### src/rtl/record_rr_arbiter_pkg.sv
// Types and parameter defaults for the round-robin record arbiter.
package record_arb_types;
  typedef enum logic [1:0] {ST_IDLE, ST_READ, ST_WRITE} state_t;

  localparam int NUM_REQ_DEF = 4;
  localparam int SRC_W_DEF   = $clog2(NUM_REQ_DEF);
  localparam int CNT_W_DEF   = 16;
endpackage

### src/rtl/shared_types_pkg.sv
// Record type shared by the record producers and consumers in this codebase.
package shared_types;
  typedef struct packed {
    logic signed [31:0] x;
    logic        [31:0] y;
  } record_t;
endpackage

### src/rtl/record_rr_arbiter_rr_pick.sv
// Combinational round-robin picker: first set bit of req searching circularly
// from last+1.
module rr_pick #(
  parameter int NUM_REQ = 4,
  parameter int SRC_W   = $clog2(NUM_REQ)
) (
  input  logic [NUM_REQ-1:0] req,
  input  logic [SRC_W-1:0]   last,
  output logic               any,
  output logic [SRC_W-1:0]   idx
);
  logic [SRC_W-1:0] w_j;

  // Walk offsets from farthest to nearest so the nearest requester wins.
  always_comb begin
    any = |req;
    idx = '0;
    w_j = '0;
    for (int k = NUM_REQ; k >= 1; k--) begin
      w_j = SRC_W'((int'(last) + k) % NUM_REQ);
      if (req[w_j]) idx = w_j;
    end
  end
endmodule

### src/rtl/record_rr_arbiter.sv
// Round-robin arbiter sharing one sync/notify record port among NUM_REQ
// producers; forwards one whole record per grant, tagged with its source.
module record_rr_arbiter
  import shared_types::*;
  import record_arb_types::*;
#(
  parameter int NUM_REQ = NUM_REQ_DEF,
  parameter int SRC_W   = $clog2(NUM_REQ),
  parameter int CNT_W   = CNT_W_DEF
) (
  input  logic                   clk,
  input  logic                   rst,
  input  record_t [NUM_REQ-1:0]  in_data,
  input  logic    [NUM_REQ-1:0]  in_sync,
  output logic    [NUM_REQ-1:0]  in_notify,
  input  logic    [NUM_REQ-1:0]  in_mask,
  output record_t                out_data,
  output logic    [SRC_W-1:0]    out_src,
  input  logic                   out_sync,
  output logic                   out_notify,
  output logic    [CNT_W-1:0]    grant_count
);
  state_t               r_state, w_state_nxt;
  logic [SRC_W-1:0]     r_grant, r_last, r_out_src, w_pick;
  logic [NUM_REQ-1:0]   r_notify, w_eligible;
  record_t              r_out_data;
  logic                 r_out_notify, w_any, w_rd_xfer, w_wr_xfer;
  logic [CNT_W-1:0]     r_cnt;

  assign w_eligible = in_sync & in_mask;
  assign w_rd_xfer  = in_sync[r_grant] && r_notify[r_grant];
  assign w_wr_xfer  = out_sync && r_out_notify;

  rr_pick #(.NUM_REQ(NUM_REQ), .SRC_W(SRC_W)) u_pick (
    .req  (w_eligible),
    .last (r_last),
    .any  (w_any),
    .idx  (w_pick)
  );

  always_comb begin
    w_state_nxt = r_state;
    case (r_state)
      ST_IDLE:  if (w_any)     w_state_nxt = ST_READ;
      ST_READ:  if (w_rd_xfer) w_state_nxt = ST_WRITE;
      ST_WRITE: if (w_wr_xfer) w_state_nxt = ST_IDLE;
      default:                 w_state_nxt = ST_IDLE;
    endcase
  end

  always_ff @(posedge clk or posedge rst) begin
    if (rst) r_state <= ST_IDLE;
    else     r_state <= w_state_nxt;
  end

  // last resets to NUM_REQ-1 so requester 0 has first priority.
  always_ff @(posedge clk or posedge rst) begin
    if (rst) begin
      r_grant      <= '0;
      r_last       <= SRC_W'(NUM_REQ - 1);
      r_notify     <= '0;
      r_out_data   <= '0;
      r_out_src    <= '0;
      r_out_notify <= 1'b0;
      r_cnt        <= '0;
    end else begin
      case (r_state)
        ST_IDLE: if (w_any) begin
          r_grant  <= w_pick;
          r_notify <= {{(NUM_REQ-1){1'b0}}, 1'b1} << w_pick;
        end
        ST_READ: if (w_rd_xfer) begin
          r_out_data   <= in_data[r_grant];
          r_out_src    <= r_grant;
          r_notify     <= '0;
          r_out_notify <= 1'b1;
        end
        ST_WRITE: if (w_wr_xfer) begin
          r_out_notify <= 1'b0;
          r_last       <= r_grant;
          r_cnt        <= r_cnt + 1'b1;
        end
        default: ;
      endcase
    end
  end

  assign in_notify   = r_notify;
  assign out_data    = r_out_data;
  assign out_src     = r_out_src;
  assign out_notify  = r_out_notify;
  assign grant_count = r_cnt;
endmodule

### config.mk
export PLATFORM = ihp-sg13g2
export DESIGN_NAME = record_rr_arbiter
export DESIGN_NICKNAME = d
export VERILOG_FILES = /design/src/rtl/record_rr_arbiter_pkg.sv /design/src/rtl/shared_types_pkg.sv /design/src/rtl/record_rr_arbiter_rr_pick.sv /design/src/rtl/record_rr_arbiter.sv
export SDC_FILE = /design/constraint.sdc
export NUM_CORES = 1
export LEC_CHECK = 0
export BUFFER_PORTS_ARGS = -buffer_cell sg13g2_buf_2
export CAP_MARGIN = 20
export CORE_AREA = 20 20 165 168
export DETAILED_ROUTE_END_ITERATION = 7
export DIE_AREA = 0 0 185 188
export HOLD_SLACK_MARGIN = 0.03
export PLACE_DENSITY = 0.84
export SLEW_MARGIN = 20
export SYNTH_ARGS = -nofsm -noshare
export SYNTH_HDL_FRONTEND = slang
export SYNTH_HIERARCHICAL = 1
export SYNTH_SLANG_ARGS = --single-unit
### constraint.sdc
create_clock -name clk -period 2.3 [get_ports clk]
set_input_delay 0.115 -clock clk [delete_from_list [all_inputs] [get_ports clk]]
set_output_delay 0.115 -clock clk [all_outputs]
set_load 0.02 [all_outputs]
## Word-level counts from Yosys, hierarchy flattened

Cells that the tools add are included.

| storage, ports and cells | value |
|---|---|
| register bits | 93 |
| input bits | 267 |
| word-level logic and storage cells | 66 |
| output and inout bits | 87 |

| cells by class | value |
|---|---|
| mux-type cells | 28 |
| add/subtract/negate cells | 5 |
| bitwise logic cells | 1 |
| $lt $le $gt $ge | 5 |
| reductions and logical operators | 12 |
| eq/ne operators | 5 |
| shift-type cells | 1 |

Operators by type and width:

| cell | count |
|---|---|
| $bmux 64 s2 | 1 |
| $mux 64 | 1 |
| $add 16x1->16 const B | 1 |
| $lt 2x3->1 const B | 5 |
| $mux 2 | 7 |
| $bmux 1 s2 | 6 |
| $reduce_and 3->1 | 3 |
| $mux 1 | 8 |
| $mux 4 | 2 |
| $pmux 4 s2 | 1 |
| $pmux 2 s3 | 1 |
| $reduce_and 2->1 | 3 |
| $add 2x1->2 const B | 2 |
| $add 2x2->2 const B | 2 |
| $and 4x4->4 | 1 |
| $ne 2x2->1 const B | 2 |
| $reduce_bool 2->1 | 2 |
| $reduce_or 4->1 | 1 |
| $shl 1x2->4 const A | 1 |
| $eq 2x1->1 const B | 1 |
| $eq 2x2->1 const B | 1 |
| $logic_and 1x1->1 | 2 |
| $logic_not 2->1 | 1 |
| $ne 2x1->1 const B | 1 |
| $pmux 1 s2 | 1 |

## Longest topological paths before layout

| depth | value |
|---|---|
| depth after elaboration | 10 |
| gate-level depth with buffers | 6 |
| gate-level depth less buffers | 6 |

## Modules after synthesis

Netlist, hierarchy kept.

By module, submodules not included:

| module | area each (um^2) | cells each | times used | seq. area each (um^2) |
|---|---|---|---|---|
| record_rr_arbiter | 9,271.6 | 327 | 1 | 4,556.0 |
| rr_pick | 141.5 | 15 | 1 | 0.0 |

## Worst setup path before layout

OpenSTA, ideal clock, no wires.

| timing | value |
|---|---|
| kind | register to register |
| start point | reg r_notify[2], in the netlist in_notify[2] |
| end point | reg r_out_data, in the netlist out_data[10] |
| buffers on the path | 2 |
| data required time | 2.178 ns |
| arrival | 1.038 ns |
| setup time | 0.122 ns |
| setup slack | 1.140 ns |
| cell stages (with the launch flop) | 7 |
| clock period less this slack | 1.160 ns |
| path through | dfrbpq_1 > and2_1 > mux4_1 > nor2b_1 > buf_2 > buf_2 > mux2_1 |

| between the ends | value |
|---|---|
| word-level cells in the longest chain between the ends | 4 |

RTL lines:

| what | RTL line | source |
|---|---|---|
| start: declaration | record_rr_arbiter.sv:25 | `logic [NUM_REQ-1:0] r_notify, w_eligible;` |
| start signal: assignment | record_rr_arbiter.sv:70 | `r_notify <= {{(NUM_REQ-1){1'b0}}, 1'b1} << w_pick;` |
| $bmux 1 s2 | record_rr_arbiter.sv:31 | `assign w_rd_xfer = in_sync[r_grant] && r_notify[r_grant];` |
| $mux 1 (implied by the code) | record_rr_arbiter.sv:31 |  |
| $logic_and 1x1->1 | record_rr_arbiter.sv:31 |  |
| $reduce_and 2->1 (no line) | - |  |
| end signal: assignment | record_rr_arbiter.sv:73 | `r_out_data <= in_data[r_grant];` |
| end: declaration | record_rr_arbiter.sv:26 | `record_t r_out_data;` |

Every way passes these cells. The select of a mux whose other input is x is not followed.
A chain may end at the register's enable or synchronous reset.

## Worst setup path after layout

| timing | value |
|---|---|
| start point | reg r_grant[1] |
| end point | reg r_out_data, in the netlist out_data[60] |

| between the ends | value |
|---|---|
| word-level cells in the longest chain between the ends | 4 |
| elaborated cells between the ends (all ways) | 8 |
| classes of those cells | mux: 6; reduce/logical: 2 |

RTL lines:

| what | RTL line | source |
|---|---|---|
| start: declaration | record_rr_arbiter.sv:24 | `logic [SRC_W-1:0] r_grant, r_last, r_out_src, w_pick;` |
| start signal: assignment | record_rr_arbiter.sv:69 | `r_grant <= w_pick;` |
| $bmux 1 s2 | record_rr_arbiter.sv:31 |  |
| $mux 1 (implied by the code) | record_rr_arbiter.sv:31 |  |
| $logic_and 1x1->1 | record_rr_arbiter.sv:31 |  |
| $reduce_and 2->1 (no line) | - |  |

Parallel ways exist; a longest one is shown, timed or not. The select of a mux whose other input is x is not followed.

==> results.json <==
{
  "fin_skew_ns": 0.00897,
  "grt_pass1_vias": 4799,
  "cts_tree": "built",
  "grt_usage_pct": 10.6,
  "setup.worst_path.class": "register to register",
  "place_area_mm2": 0.0128,
  "wl_metal3_um": 12500,
  "pwr-share-seq_pct": 55.2,
  "route.metal4.wl_um": 784,
  "power_w": 0.00396,
  "reg2reg_to": "out_data[60]",
  "max_stage_delay_ns": 0.27,
  "p_per_area_mw_per_mm2": 292,
  "critPathRequiredTime_ns": 2.47,
  "fillers": 929,
  "taps": 0,
  "cts_made_buffers": 17,
  "htreeDepth": 4,
  "most-common-layout-cells": "buf_2, dfrbpq_1, mux2_1",
  "critPathLaunchType": "register",
  "cts.root.buffer_cell": "buf_8",
  "start_util_pct": 45.4,
  "drive_gt1_share_pct": 50.4,
  "cts.sinks": 93,
  "hp-class": "primary input to register",
  "port_buffers": 353,
  "grt-ovfl-total": 0,
  "crit_chain": "buf_2 -> buf_1 -> buf_1 -> buf_1 -> mux4_1 -> mux2_1",
  "hold_violations": 0,
  "dr.pass1.iters": 4,
  "status": "finished, violations left",
  "synthCells": 342,
  "endpoint_kind": "register",
  "antenna_left": 0,
  "synth_flop_cell": "dfrbpq_1",
  "antenna_cells": 0,
  "io_pins": 354,
  "power.leakage_nw": 569,
  "drc_errors": 0,
  "die_height_um": 188,
  "rows": 38,
  "syn_nets": 609,
  "r2r-start": "r_grant[1]",
  "cts_setup_buffers": 0,
  "hold_buffers": 0,
  "max_freq_mhz": 644,
  "netSwitchingFraction_pct": 14.3,
  "drv_slew": 0,
  "ys_ff_latch": 93,
  "viasPerCell": 6.07,
  "setup_tns_ns": 0,
  "cp_max_fo": 8,
  "metal2Wirelength_um": 15100,
  "syn_area_mm2": 0.00941,
  "die-area_mm2": 0.0348,
  "stdcell_area_mm2": 0.0135,
  "pwr-share-clk_pct": 38.5,
  "yosysUniqueCellTypes": 26,
  "drv_cap": 0,
  "clkSlewWorstSetupHoldPaths_ns": 0.03,
  "grt_max_degree": 17,
  "p_int_w": 0.00339,
  "min_to": "grant_count[7]",
  "drv_fanout": 1,
  "fin_crit_sh_pct": 67.5,
  "finalNetCount": 1008,
  "grt_pass1_wl_um": 39900,
  "fin_hold_ws_ns": 0.120,
  "yosysWarnings": 4,
  "hpwl_um": 24900,
  "ir_worst_vdd_uv": 4160,
  "rrSetupSlack_ns": 0.75,
  "insertion_delay_ns": 0.30,
  "ff2ff_path_depth": 6,
  "final_util_pct": 65.3,
  "num_vias": 4504,
  "cp.arrival_ns": 1.72,
  "synthToLayoutAreaGrowth_pct": 43.9,
  "seq_area_frac_synth_pct": 48.4,
  "layout_min_cycle_time_ns": 1.55,
  "avgSynthCellArea_um2": 27.5,
  "antenna_found_initial": 0,
  "routed_wl_um": 28400,
  "finalSetupViolCount": 0,
  "violations": "fanout limit",
  "die_x_um": 185,
  "wl_per_cell_um": 38.3,
  "tightest_slew_ns": 0.397,
  "p_sw_w": 0.000568,
  "post_cts_resized": 0,
  "holdCritStartpoint": "out_sync",
  "crit_path_frequent_cell": "buf_1",
  "core_mm2": 0.0208,
  "holdPathStages": 4,
  "rsz0062_at_grt": "no",
  "drt-initial-drc-count": 247,
  "clock_path_buffers": 2,
  "relSlewSlack_pct": 84.2,
  "place_congestion": 0.644,
  "power_frac_comb_pct": 6.3,
  "final_common_cell": "buf_2",
  "cpMaxStageDelayCell": "dfrbpq_1"
}
[how the worst max path moves through the flow]
stage | from | to
2_1_floorplan | rst | grant_count[0]
3_5_place_dp | r_grant[1] | out_data[60]
6_report | r_grant[1] | out_data[60]
5_1_grt | r_grant[1] | out_data[60]
3_3_place_gp | r_grant[1] | out_data[26]
4_1_cts | r_grant[1] | out_data[60]
[layout make-up]
| type | count | area, µm² | area share [%] |
|---|---|---|---|
| repair buffers | 405 | 3590 | 26.5 |
| inverters | 5 | 27.2 | 0.201 |
| flip-flops and latches | 93 | 4560 | 33.6 |
| clock inverters | 3 | 16.3 | 0.121 |
| multi-input cells | 219 | 4610 | 34.0 |
| clock buffers | 17 | 749 | 5.53 |
[flip-flops by register name, summed over array words and instances, names as in the netlist]
| register | flops |
|---|---|
| r_last | 2 |
| r_grant | 2 |
| grant_count | 16 |
| out_notify | 1 |
| r_state | 2 |
| in_notify | 4 |
| out_src | 2 |
| out_data | 64 |
[cells in the mapped netlist, types with 2 or more instances]
cell / number / area share, %
dfrbpq_1: 93 / 48
mux2_1: 69 / 13
mux4_1: 65 / 26
nand2_1: 14 / 1.1
xnor2_1: 14 / 2.2
and2_1: 11 / 1.1
buf_1: 11 / 0.85
buf_2: 11 / 1.1
o21ai_1: 8 / 0.77
nand3_1: 7 / 0.67
inv_1: 5 / 0.29
a21oi_1: 4 / 0.39
nand2b_1: 4 / 0.39
nand4_1: 4 / 0.46
nor2b_1: 4 / 0.39
buf_4: 3 / 0.46
nor2_1: 3 / 0.23
a21o_1: 2 / 0.27
nand3b_1: 2 / 0.27
xor2_1: 2 / 0.31
[through the flow]
stage / instances / setup WS [ns]
finish: 742 / 0.747
global route: 742 / 0.591
CTS: 742 / 0.721
detailed placement: 722 / 0.724
global placement: 722 / 0.811
floorplan: 342 / 0.372
[worst max-delay path, delay by kind of cell (launching register included)]
| kind | cells | cell delay (ns) |
|---|---|---|
| flops | 1 | 0.27 |
| mux | 2 | 0.31 |
| buf+inv | 4 | 0.84 |
[routing by layer]
| metal | vias to the layer above | part of all wire, % | global-route usage, % |
|---|---|---|---|
| Metal1 | 2266 | - | - |
| Metal2 | 2113 | 53 | 26.9 |
| Metal3 | 125 | 44 | 16.4 |
| Metal4 | 0 | 2.8 | 0.0888 |
| Metal5 | - | 0 | 0 |
[power by group through the flow]
stage	Sequential, W	Clock [W]	Combinational, W
finish	0.00219	0.00153	0.000250
global route	0.00218	0.00161	0.000264
CTS	0.00218	0.00155	0.000248
detailed placement	0.00220	0	0.000246
global placement	0.00220	0	0.000234
floorplan	0.00221	0	0.0000722
[kinds of logic after synthesis]
| family | after synthesis | share of synthesized area (%) |
|---|---|---|
| mux | 134 | 39.6 |
| xor+xnor | 16 | 2.47 |
| simple gates | 54 | 5.32 |
| flops | 93 | 48.4 |
| buf+inv | 30 | 2.66 |
| compound gates | 15 | 1.54 |
Note: power is estimated with default switching activity, not from simulation.
